<file path="config.mk">
export PLATFORM = asap7
export DESIGN_NAME = full_adder
export DESIGN_NICKNAME = d
export VERILOG_FILES = /design/src/rtl/full_adder.sv
export SDC_FILE = /design/constraint.sdc
export NUM_CORES = 1
export LEC_CHECK = 0
export BUFFER_PORTS_ARGS = -buffer_cell BUFx2_ASAP7_75t_R
export CAP_MARGIN = 20
export CORE_AREA = 1.5 1.5 5.6 5.8
export CORNER = WC
export DETAILED_ROUTE_END_ITERATION = 7
export DIE_AREA = 0 0 7.1 7.3
export SETUP_SLACK_MARGIN = 40.0
export SKIP_LAST_GASP = 1
export SLEW_MARGIN = 20
export SYNTH_ARGS = -nofsm -noshare
export SYNTH_HDL_FRONTEND = slang
export SYNTH_SLANG_ARGS = --single-unit
</file>
<file path="constraint.sdc">
# times in ps, capacitances in fF
create_clock -name clk -period 210 [get_ports clk]
set_clock_uncertainty 5 [all_clocks]
set_input_delay 21 -clock clk [delete_from_list [all_inputs] [get_ports clk]]
set_output_delay 21 -clock clk [all_outputs]
set_load 2 [all_outputs]
</file>
<file path="src/rtl/full_adder.sv">
// One-bit full adder with a combinational result, a registered result and optional input statistics.
// Defining FULL_ADDER_STATS_EN enables the coverage map and the saturating carry-event counter.
module full_adder #(
    parameter int CNT_W = 16
) (
    input  logic             clk,
    input  logic             rst,
    input  logic             a,
    input  logic             b,
    input  logic             cin,
    input  logic             in_valid,
    output logic             sum,
    output logic             cout,
    output logic             sum_q,
    output logic             cout_q,
    output logic             out_valid,
    output logic [7:0]       cov_map,
    output logic             cov_full,
    output logic [CNT_W-1:0] carry_cnt
);

    logic sum_d;
    logic cout_d;
    logic out_valid_d;
    logic out_valid_q;

    // The combinational path never depends on clk, rst or in_valid.
    assign sum  = a ^ b ^ cin;
    assign cout = (a & b) | (a & cin) | (b & cin);

    always_comb begin
        sum_d       = sum_q;
        cout_d      = cout_q;
        out_valid_d = in_valid;
        if (in_valid) begin
            sum_d  = sum;
            cout_d = cout;
        end
    end

    always_ff @(posedge clk or posedge rst) begin
        if (rst) begin
            sum_q       <= 1'b0;
            cout_q      <= 1'b0;
            out_valid_q <= 1'b0;
        end else begin
            sum_q       <= sum_d;
            cout_q      <= cout_d;
            out_valid_q <= out_valid_d;
        end
    end

    assign out_valid = out_valid_q;

`ifdef FULL_ADDER_STATS_EN
    logic [7:0]       cov_map_d;
    logic [7:0]       cov_map_q;
    logic [CNT_W-1:0] carry_cnt_d;
    logic [CNT_W-1:0] carry_cnt_q;
    logic [2:0]       combo_idx;

    assign combo_idx = {a, b, cin};

    // Coverage bits are sticky; the counter stops at all-ones instead of wrapping.
    always_comb begin
        cov_map_d   = cov_map_q;
        carry_cnt_d = carry_cnt_q;
        if (in_valid) begin
            cov_map_d[combo_idx] = 1'b1;
            if (cout && (carry_cnt_q != {CNT_W{1'b1}})) begin
                carry_cnt_d = carry_cnt_q + CNT_W'(1);
            end
        end
    end

    always_ff @(posedge clk or posedge rst) begin
        if (rst) begin
            cov_map_q   <= 8'h00;
            carry_cnt_q <= '0;
        end else begin
            cov_map_q   <= cov_map_d;
            carry_cnt_q <= carry_cnt_d;
        end
    end

    assign cov_map   = cov_map_q;
    assign carry_cnt = carry_cnt_q;
`else
    assign cov_map   = 8'h00;
    assign carry_cnt = '0;
`endif

    assign cov_full = &cov_map;

endmodule

</file>
## After elaboration in Yosys (flattened, before gate mapping)

Cells that the tools add are included.

| word-level totals | value |
|---|---|
| register bits after elaboration | 3 |
| word-level logic and storage cells | 10 |

| cells by class | value |
|---|---|
| bitwise gates (word level) | 7 |

Operators with widths:

| kind | number |
|---|---|
| AND 1 bit | 3 |
| bitwise OR 1 bit | 2 |
| bitwise XOR 1 bit | 2 |

## Longest topological paths before layout

Gate-level depths: netlist of run 1.

| depth | value |
|---|---|
| depth in word-level cells | 3 |
| mapped depth | 3 |
| gate-level depth less buffers | 3 |

## Least setup slack after synthesis of run 1

No wires, ideal clock.

| timing | value |
|---|---|
| path type | input-to-reg |
| start | input b |
| end | register sum_q |
| setup time | 34.0 ps |
| setup slack | 11.7 ps |
| stages on the path | 3 |
| arrival | 159.3 ps |
| data required time | 171.0 ps |
| path through | FAx1 -> NAND2x1 -> OA21x2 |

| on the way | value |
|---|---|
| cells in the longest elaborated chain, start to end | 2 |

Ends and longest elaborated chain:

| element | RTL line | source |
|---|---|---|
| from (decl) | 9 | `input logic b,` |
| bitwise XOR 1 bit (2 in a row) | 28 | `assign sum = a ^ b ^ cin;` |
| to (signal assigned) | 47 | `sum_q <= sum_d;` |
| to (decl) | 14 | `output logic sum_q,` |

Every way passes these cells.
A chain may end at the register's enable or synchronous reset.

## Final worst setup path of run 1

| timing | value |
|---|---|
| start | register cout_q |
| end | output cout_q |

RTL lines:

| element | RTL line | source |
|---|---|---|
| from (decl) | 15 | `output logic cout_q,` |
| from (signal assigned) | 48 | `cout_q <= cout_d;` |

No word-level cell between the ends.

==> results by group, run 1 <==
Status
  – Outcome: complete, but fails checks
  – Failing checks: negative setup slack

Min path
  – Hold Crit Class: in2async

GRT
  – Global-route wire length before repair: 133 um
  – Vias in the first global route: around 300
  – Pin count of the biggest net entering global routing: 6
  – GRT Util Overall: 0.0228
  – Remaining global-route overflow: 0

CTS
  – CTS tree: built
  – H-tree depth: 1
  – Worst-Skew Late Latency: slightly below 50 ps
  – CTS sink cnt: 3
  – Root buffer cell: BUFx2
  – Clock buffer depth: 2
  – Worst-path clk slew: 14 ps
  – TritonCTS Buffers: 3

Layout
  – Most common cell after layout, fill and taps aside: TIELOx1
  – Area growth syn-to-layout: 58.3%
  – Most frequent cells in the layout: 25 x TIELOx1, 11 x BUFx2, 4 x INVx1, 4 x BUFx3
  – Total Nets Final: 70
  – Proportion of layout cells with a drive suffix above 1: 0.387
  – Fin util: 0.381
  – Filler-free cell count of the finished design: 92
  – ANT cells: 0
  – Design area: 6.25 um2

Placed design
  – DP HPWL: 87 um
  – DP Area: about 4.9 um2
  – IO buf count: 10
  – GP Congestion: 0.474
  – Placed cells: 82
  – Dpl ws: -32.8 ps

Timing
  – Slew @ Worst Pin: about 75 ps
  – Final Hold Fails: 0
  – Final setup viols: 2
  – Final Cycle Share: 1.03
  – Fin worst setup slack: -5.47 ps
  – Slew HR: 0.764
  – Min Hold Slack: 1.56 ps
  – Fmax achieved: 4640 MHz
  – Final worst path period need: between 200 and 250 ps
  – RSZ-0062 raised after global routing: true
  – Slew Limit Fails: 0

Pwr
  – Lkg Pwr: 51.1 nW
  – Peak VDD IR: 1930 uV
  – Pwr Density: slightly above 9000 nW/um2

Synth
  – Syn avg cell area: 0.0964 um2
  – Synthesized cell area: 3.95 um2
  – Largest family of logic cells by synthesized area: buffers and inverters
  – Synth Warn #: 1
  – Simple-gate share of the synthesized area: 0.0443
  – Top cells by area, synth: BUFx2 46%, DFFASRHQNx1 29%, FAx1 5.2%
  – Synthesized-area fraction occupied by xor and xnor cells: 0
  – Post-synthesis cell count: slightly above 40
  – Compound-Gate Fraction of Synth Area: 0.0517
  – Adder-Cell Fraction of Synth Area: 0.0517
  – Yosys top cell area share: 0.461
  – Sequential area share after synthesis: 0.288
  – Post-synth top area cell: BUFx2
  – Register bit total from synthesis: 3
  – Post-synth cell types: 9

Critical path
  – Crit-path max FO: 2
  – CP cell instances: INVx3 > BUFx6f
  – Worst EP arrival: 189 ps
  – CP Class: reg2out
  – WP data required: between 150 and 200 ps
  – Critical path's largest stage delay: 95 ps
  – CP delay by family, top: flip-flops
  – Slowest CP cell: DFFASRHQNx1
  – Crit start category: register
  – Endpoint type of the worst setup path: output port
  – Crit path buf inv count: 2

Detailed routing
  – Routed Antenna Nets: 0
  – 1st-iter DRT viols: 0
  – M4 wire len: 23 um
  – M3 routed WL: 32 um
  – Routed WL: 96 um
  – M2 WL: 27 um
  – Highest routed metal layer: M5
  – Drc violations: 0
  – Vias per inst: slightly above 3
  – Vias: 286
  – DR WL/cell: 1.04 um
  – 1st-pass router iterations: 1

Die
  – Die H: 7.30 um
  – Die width: 7.10 um
  – Std-Cell Rows: 15
  – Core ar.: about 16 um2
  – Starting Density: 0.241
  – Ports: 36
  – Total die area: 51.8 um2

Run
  – Reported max-cap violation count: 0
## cell type report
| type | instances | area (um2) |
|---|---|---|
| Fill cell | 99 | 10.1 |
| Timing Repair Buffer | 16 | 1.82 |
| Tie cell | 28 | 1.22 |
| Sequential cell | 3 | 1.14 |
| Tap cell | 30 | 0.875 |
| Multi-Input combinational cell | 5 | 0.583 |
| Inverter | 6 | 0.321 |
| Clock buffer | 4 | 0.292 |
## logic make-up (layout without fill, tap and decap cells)
group,after synthesis,in the layout
buffers and inverters,31,26
adders and majority gates,1,1
other,2,28
AOI/OAI and AO/OA,2,2
and+or+nand+nor,2,2
DFF,3,3
## worst paths after layout
check	slack (ps)	endpoint	depth (start not counted)	startpoint
worst max-delay path	-5	cout_q	2	cout_q$_DFFE_PP0P_
worst min-delay path	2	out_valid$_DFF_PP0_	3	rst
worst max register to register	5	sum_q$_DFFE_PP0P_	3	sum_q$_DFFE_PP0P_
worst min register to register	132	cout_q$_DFFE_PP0P_	3	cout_q$_DFFE_PP0P_
max in group asynchronous	184	cout_q$_DFFE_PP0P_	3	rst
min in group clk	6	out_valid$_DFF_PP0_	2	in_valid
## state kept, by name, indices dropped and copies added, names as in the netlist
name and cells:
cout_q 1, sum_q 1, out_valid 1
## Yosys cell counts, drive strengths merged
cell and instances:
BUF 25, DFFASRHQN 3, FA 1, INV 6
NAND2 2, OA21 2, TIEHI 1, TIELO 1
## worst reg2reg max path, delay by kind of cell (launching register included)
| family | cells | stage delay (ps) |
|---|---|---|
| buffers and inverters | 2 | 47 |
| AO/OA/AOI/OAI | 1 | 29 |
| flip-flops | 1 | 95 |
## report_power, final
part           internal (mW)  switching, mW  leakage [nW]  total, mW
registers             0.0130       0.000859          7.75     0.0138
logic                 0.0115         0.0119          39.6     0.0235
clock network         0.0148        0.00638          3.77     0.0211
## repair_timing
item	4_1_cts	5_1_grt
endpoints found under the hold margin	4	0
pin swaps	1	1
endpoints found under the setup margin	7	7
gates cloned	0	0
setup buffers	4	0
gates resized for setup	6	13
hold buffers	2	0
## per-layer routing
layer  track usage  vias to the layer above
M7               0                        -
M6               0                        0
M5          0.0246                        0
M4          0.0341                       17
M3          0.0271                       44
M2          0.0330                      122
M1               -                      103
## per-stage QoR
| step | TNS, ps | total power [mW] |
|---|---|---|
| final | -10.3 | 0.0584 |
| after global routing | -22.2 | 0.0608 |
| after CTS | -12.4 | 0.0561 |
| after global placement | -48.1 | 0.0300 |
| after detailed placement | -49.0 | 0.0300 |
| after floorplan | 0 | 0.0311 |
Power figures use the tool's default switching activity.
==> run 2: changes to the inputs <==
==> constraint.sdc (replaced) <==
# times in ps, capacitances in fF
create_clock -name clk -period 230 [get_ports clk]
set_clock_uncertainty 5 [all_clocks]
set_input_delay 23 -clock clk [delete_from_list [all_inputs] [get_ports clk]]
set_output_delay 23 -clock clk [all_outputs]
set_load 2 [all_outputs]
==> results by group, run 2 (synthesized netlist as in run 1, its figures left out) <==
Timing
  – Final Hold Fails: 0 (unchanged)
  – Slew Limit Fails: 0 (unchanged)
  – Final Cycle Share: 0.947
  – Final TNS setup: 0 ps (was -10.3 ps)
  – Final setup viols: 0 (was 2)
  – RSZ-0062 raised after global routing: true (unchanged)
  – Slew HR: 0.742 (was 0.764)
  – Slew @ Worst Pin: 82.7 ps (was 75.5 ps)
  – Final worst path period need: 218 ps
  – Fmax achieved: 4590 MHz
  – Fin worst setup slack: 12.2 ps (was -5.47 ps)

Status
  – Outcome: finished, final reports clean (was complete, but fails checks)

Pwr
  – Lkg Pwr: 47.4 nW (was 51.1 nW)
  – Clock network fraction of total power: 0.365 (was 0.362)
  – Int Pwr: 0.0354 mW (was 0.0393 mW)
  – Net Sw Power: 0.0176 mW (was 0.0191 mW)
  – Share of power burned in registers: 0.238 (was 0.237)
  – Pwr Density: 8690 nW/um2 (was 9340 nW/um2)
  – Comb pwr share: 0.398 (was 0.402)
  – Switching part of the total power: 0.332 (was 0.327)
  – Peak VDD IR: 1800 uV (was 1930 uV)

Critical path
  – CP cell instances: INVx3 > BUFx6f (unchanged)
  – Critical path's largest stage delay: 95 ps (about the same)
  – Slowest CP cell: DFFASRHQNx1 (unchanged)
  – WP data required: 202 ps (was 184 ps)
  – CP Class: reg2out (unchanged)
  – Worst EP arrival: 190 ps (was 189 ps)
  – Reg-to-Reg End: sum_q$_DFFE_PP0P_ (unchanged)
  – R2r setup slk: 26 ps (was 5 ps)
  – Critical Path Start: sum_q$_DFFE_PP0P_ (was cout_q$_DFFE_PP0P_)
  – Crit start category: register (unchanged)
  – Endpoint type of the worst setup path: output port (unchanged)
  – Reg-to-reg startpoint: sum_q$_DFFE_PP0P_ (unchanged)
  – R2R cell count: 3 (unchanged)
  – Worst Setup EP: sum_q (was cout_q)
  – Crit-path max FO: 2 (unchanged)

Die
  – Std-Cell Rows: 15 (unchanged)
  – Ports: 36 (unchanged)
  – Die width: 7.10 um (unchanged)
  – Core ar.: 16.4 um2 (unchanged)
  – Total die area: 51.8 um2 (unchanged)
  – Starting Density: 0.241 (unchanged)
  – Die H: 7.30 um (unchanged)

Detailed routing
  – Routed WL: 97 um (was 96 um)
  – M3 routed WL: 33 um (was 32 um)
  – Vias per inst: 3.10 (was 3.11)
  – 1st-pass router iterations: 2 (was 1)
  – M2 WL: 28 um (was 27 um)
  – Drc violations: 0 (unchanged)
  – DR WL/cell: 1.05 um (was 1.04 um)
  – 1st-iter DRT viols: 2 (was 0)
  – Vias: 285 (was 286)
  – M4 wire len: 20 um (was 23 um)
  – Routed Antenna Nets: 0 (unchanged)

CTS
  – CTS sink cnt: 3 (unchanged)
  – Root buffer cell: BUFx2 (unchanged)
  – H-tree depth: 1 (unchanged)
  – Clock buffer depth: 2 (unchanged)
  – CTS tree: built (unchanged)
  – TritonCTS Buffers: 3 (unchanged)
  – Worst-Skew Late Latency: 49 ps (about the same)
  – Worst-path clk slew: 14 ps (about the same)

Placed design
  – Dpl ws: -16.1 ps (was -32.8 ps)
  – IO buf count: 10 (unchanged)
  – DP HPWL: 88.1 um (was 87 um)
  – GP Congestion: 0.494 (was 0.474)

Layout
  – Area growth syn-to-layout: 54.6% (was 58.3%)
  – Most frequent cells in the layout: 25 x TIELOx1, 11 x BUFx2, 4 x INVx1, 4 x BUFx3 (unchanged)
  – Proportion of layout cells with a drive suffix above 1: 0.387 (unchanged)
  – Total Nets Final: 70 (unchanged)
  – ANT cells: 0 (unchanged)
  – Most common cell after layout, fill and taps aside: TIELOx1 (unchanged)

Run
  – Reported max-cap violation count: 0 (unchanged)

GRT
  – Global-route wire length before repair: 140 um (was 133 um)
  – GRT Util Overall: 0.0239 (was 0.0228)
  – Pin count of the biggest net entering global routing: 6 (unchanged)
  – Remaining global-route overflow: 0 (unchanged)
  – Vias in the first global route: 311 (was 305)

Min path
  – Hold Crit Class: in2async (unchanged)
==> run 2: how the worst min path moves through the flow <==
stage              from                  end  slack [ps]  depth (start not counted)
2_1_floorplan  in_valid  out_valid$_DFF_PP0_        -0.9                          0
3_3_place_gp        rst    sum_q$_DFFE_PP0P_          28                          2
3_5_place_dp        rst    sum_q$_DFFE_PP0P_          28                          2
4_1_cts             rst   cout_q$_DFFE_PP0P_           2                          3
5_1_grt             rst    sum_q$_DFFE_PP0P_           2                          3
6_report            rst    sum_q$_DFFE_PP0P_           3                          3
==> run 2: power groups by stage <==
stage                     registers, mW  clock network (mW)  logic (mW)
after floorplan                  0.0127                   0      0.0156
after global placement           0.0128                   0      0.0146
after global routing             0.0127              0.0206      0.0224
after CTS                        0.0126              0.0197      0.0193
final                            0.0126              0.0193      0.0211
after detailed placement         0.0128                   0      0.0147
==> run 2: stage by stage <==
stage	total power [mW]	hold slack [ps]	instance area, um2	std cells	utilization
floorplan	0.0284	-0.857	5.09	67	-
global placement	0.0274	28.3	4.87	82	0.297
detailed placement	0.0275	28.4	4.87	82	0.297
CTS	0.0516	2.37	5.79	92	0.353
global route	0.0556	2.29	6.11	92	0.372
finish	0.0531	2.80	6.11	92	0.372
==> run 2: repair_timing <==
action | CTS | global route
setup buffers | 4 | 0
hold endpoints to repair | 4 | 0
pin swaps | 1 | 1
setup endpoints to repair | 5 | 6
hold buffers | 2 | 0
gates resized for setup | 7 | 10
==> run 2: critical path, delay by kind of cell, from the launching register on <==
| family | cells | cell delay (ps) |
|---|---|---|
| buf+inv | 2 | 45 |
| flops | 1 | 95 |
==> run 2: area by class of cell <==
| class | count | area (um2) |
|---|---|---|
| fillers | 93 | 10.3 |
| multi-input cells | 5 | 0.583 |
| flip-flops and latches | 3 | 1.14 |
| clock buffers | 4 | 0.292 |
| well taps | 30 | 0.875 |
| repair buffers | 16 | 1.68 |
| tie cells | 28 | 1.22 |
| inverters | 6 | 0.321 |
==> run 2: per-layer routing <==
layer / global-route usage / vias up / part of all wire
M1: - / 103 / -
M2: 0.0372 / 124 / 0.29
M3: 0.0277 / 40 / 0.34
M4: 0.0324 / 18 / 0.21
M5: 0.0271 / 0 / 0.15
M6: 0 / 0 / 0
M7: 0 / - / 0
==> run 3: changes to the inputs <==
==> constraint.sdc (replaced) <==
# times in ps, capacitances in fF
create_clock -name clk -period 230 [get_ports clk]
set_clock_uncertainty 5 [all_clocks]
set_input_delay 23 -clock clk [delete_from_list [all_inputs] [get_ports clk]]
set_output_delay 23 -clock clk [all_outputs]
set_load 1 [all_outputs]
==> results by group, run 3 (synthesized netlist as in run 1, its figures left out) <==
Timing
  – Fmax achieved: 4630 MHz (was 4590 MHz)
  – Final worst path period need: 216 ps (was 218 ps)
  – Fin worst setup slack: 13.8 ps (was 12.2 ps)
  – RSZ-0062 raised after global routing: true (unchanged)
  – Final TNS setup: 0 ps (unchanged)
  – Final Hold Fails: 0 (unchanged)
  – Slew @ Worst Pin: 82.7 ps (unchanged)
  – Slew HR: 0.742 (unchanged)
  – Final setup viols: 0 (unchanged)
  – Final Cycle Share: 0.940 (was 0.947)
  – Slew Limit Fails: 0 (unchanged)

Die
  – Ports: 36 (unchanged)
  – Starting Density: 0.241 (unchanged)
  – Std-Cell Rows: 15 (unchanged)
  – Die width: 7.10 um (unchanged)
  – Core ar.: 16.4 um2 (unchanged)
  – Total die area: 51.8 um2 (unchanged)
  – Die H: 7.30 um (unchanged)

Placed design
  – DP Area: 4.87 um2 (unchanged)
  – DP HPWL: 88.1 um (unchanged)
  – GP Congestion: 0.494 (unchanged)
  – IO buf count: 10 (unchanged)
  – Dpl ws: -16.1 ps (unchanged)
  – Placed cells: 82 (unchanged)

CTS
  – CTS tree: built (unchanged)
  – H-tree depth: 1 (unchanged)
  – Worst-Skew Late Latency: 49 ps (about the same)
  – TritonCTS Buffers: 3 (unchanged)
  – Worst-path clk slew: 14 ps (about the same)
  – Root buffer cell: BUFx2 (unchanged)
  – Clock buffer depth: 2 (unchanged)
  – CTS sink cnt: 3 (unchanged)

GRT
  – Global-route wire length before repair: 141 um (was 140 um)
  – M2 usage: 0.0372 (unchanged)
  – Remaining global-route overflow: 0 (unchanged)
  – Most Crowded Layer GR: M2 (unchanged)
  – Pin count of the biggest net entering global routing: 6 (unchanged)
  – M4 Resource Use GR: 0.0333 (was 0.0324)
  – M3 Track Usage GR: 0.0277 (unchanged)
  – GRT Util Overall: 0.0241 (was 0.0239)
  – Vias in the first global route: 311 (unchanged)

Detailed routing
  – M4 wire len: 20 um (unchanged)
  – Routed Antenna Nets: 0 (unchanged)
  – 1st-pass router iterations: 2 (unchanged)
  – Routed WL: 97 um (unchanged)
  – DR WL/cell: 1.05 um (unchanged)
  – Vias per inst: 3.11 (was 3.10)
  – M2 WL: 28 um (unchanged)
  – M3 routed WL: 34 um (was 33 um)
  – Vias: 286 (was 285)
  – Drc violations: 0 (unchanged)
  – 1st-iter DRT viols: 2 (unchanged)

Critical path
  – CP Class: reg2out (unchanged)
  – Crit-path max FO: 2 (unchanged)
  – Endpoint type of the worst setup path: output port (unchanged)
  – Worst EP arrival: 188 ps (was 190 ps)
  – Crit start category: register (unchanged)
  – WP data required: 202 ps (about the same)

Layout
  – Most frequent cells in the layout: 25 x TIELOx1, 11 x BUFx2, 6 x BUFx3 (was 25 x TIELOx1, 11 x BUFx2, 4 x INVx1, 4 x BUFx3)
  – Total Nets Final: 70 (unchanged)
  – ANT cells: 0 (unchanged)
  – Design area: 5.99 um2 (was 6.11 um2)
  – Filler-free cell count of the finished design: 92 (unchanged)
  – Area growth syn-to-layout: 51.7% (was 54.6%)
  – Most common cell after layout, fill and taps aside: TIELOx1 (unchanged)
  – Proportion of layout cells with a drive suffix above 1: 0.387 (unchanged)

Run
  – Reported max-cap violation count: 0 (unchanged)

Min path
  – Hold Crit Class: in2async (unchanged)

Status
  – Outcome: finished, final reports clean (unchanged)

Pwr
  – Pwr Density: 8130 nW/um2 (was 8690 nW/um2)
  – Lkg Pwr: 44.6 nW (was 47.4 nW)
  – Total power: 0.0487 mW (was 0.0531 mW)
  – Peak VDD IR: 1740 uV (was 1800 uV)
==> run 3: cell count changes in the layout (fill, tap and decap cells not counted) <==
cell	before	now
BUFx3	4	6
BUFx6f	3	1
==> run 3: repair_timing <==
action	CTS	global route
hold buffers	2	0
pin swaps	1	1
gates resized for setup	6	9
endpoints found under the setup margin	5	6
setup buffers	4	0
endpoints found under the hold margin	4	0
==> run 3: cell type report <==
type | count | area (um2)
inverter | 6 | 0.321
sequential | 3 | 1.14
fill | 95 | 10.4
clock buffer | 4 | 0.292
multi-input combinational | 5 | 0.583
tie | 28 | 1.22
timing repair buffer | 16 | 1.56
tap | 30 | 0.875
==> run 3: metrics by stage <==
step	util	hold WS [ps]
floorplan	-	-0.857
global placement	0.297	28.3
detailed placement	0.297	28.4
CTS	0.347	2.37
global route	0.365	2.29
finish	0.365	2.80
==> run 3: final timing paths <==
check | from | to | slack, ps | cells after the start
setup reg to reg | sum_q$_DFFE_PP0P_ | sum_q$_DFFE_PP0P_ | 29 | 3
hold reg to reg | cout_q$_DFFE_PP0P_ | cout_q$_DFFE_PP0P_ | 130 | 3
setup / recovery | sum_q$_DFFE_PP0P_ | sum_q | 14 | 2
hold / removal | rst | sum_q$_DFFE_PP0P_ | 3 | 3
min in group clk | in_valid | out_valid$_DFF_PP0_ | 8 | 2
max in group asynchronous | rst | cout_q$_DFFE_PP0P_ | 203 | 3
==> run 3: where the power goes <==
group	total [mW]	internal (mW)	switching (mW)
registers	0.0126	0.0118	0.000786
logic	0.0168	0.00903	0.00770
clock network	0.0193	0.0135	0.00586
==> run 3: routing by layer <==
layer  vias to the layer above  share of wire
M1                         103              -
M2                         125           0.29
M3                          40           0.35
M4                          18           0.21
M5                           0           0.15
M6                           0              0
M7                           -              0
==> run 3: critical path: stages (launching register included) <==
cell	delay (ps)
DFFASRHQNx1	95
INVx3	17
BUFx3	26
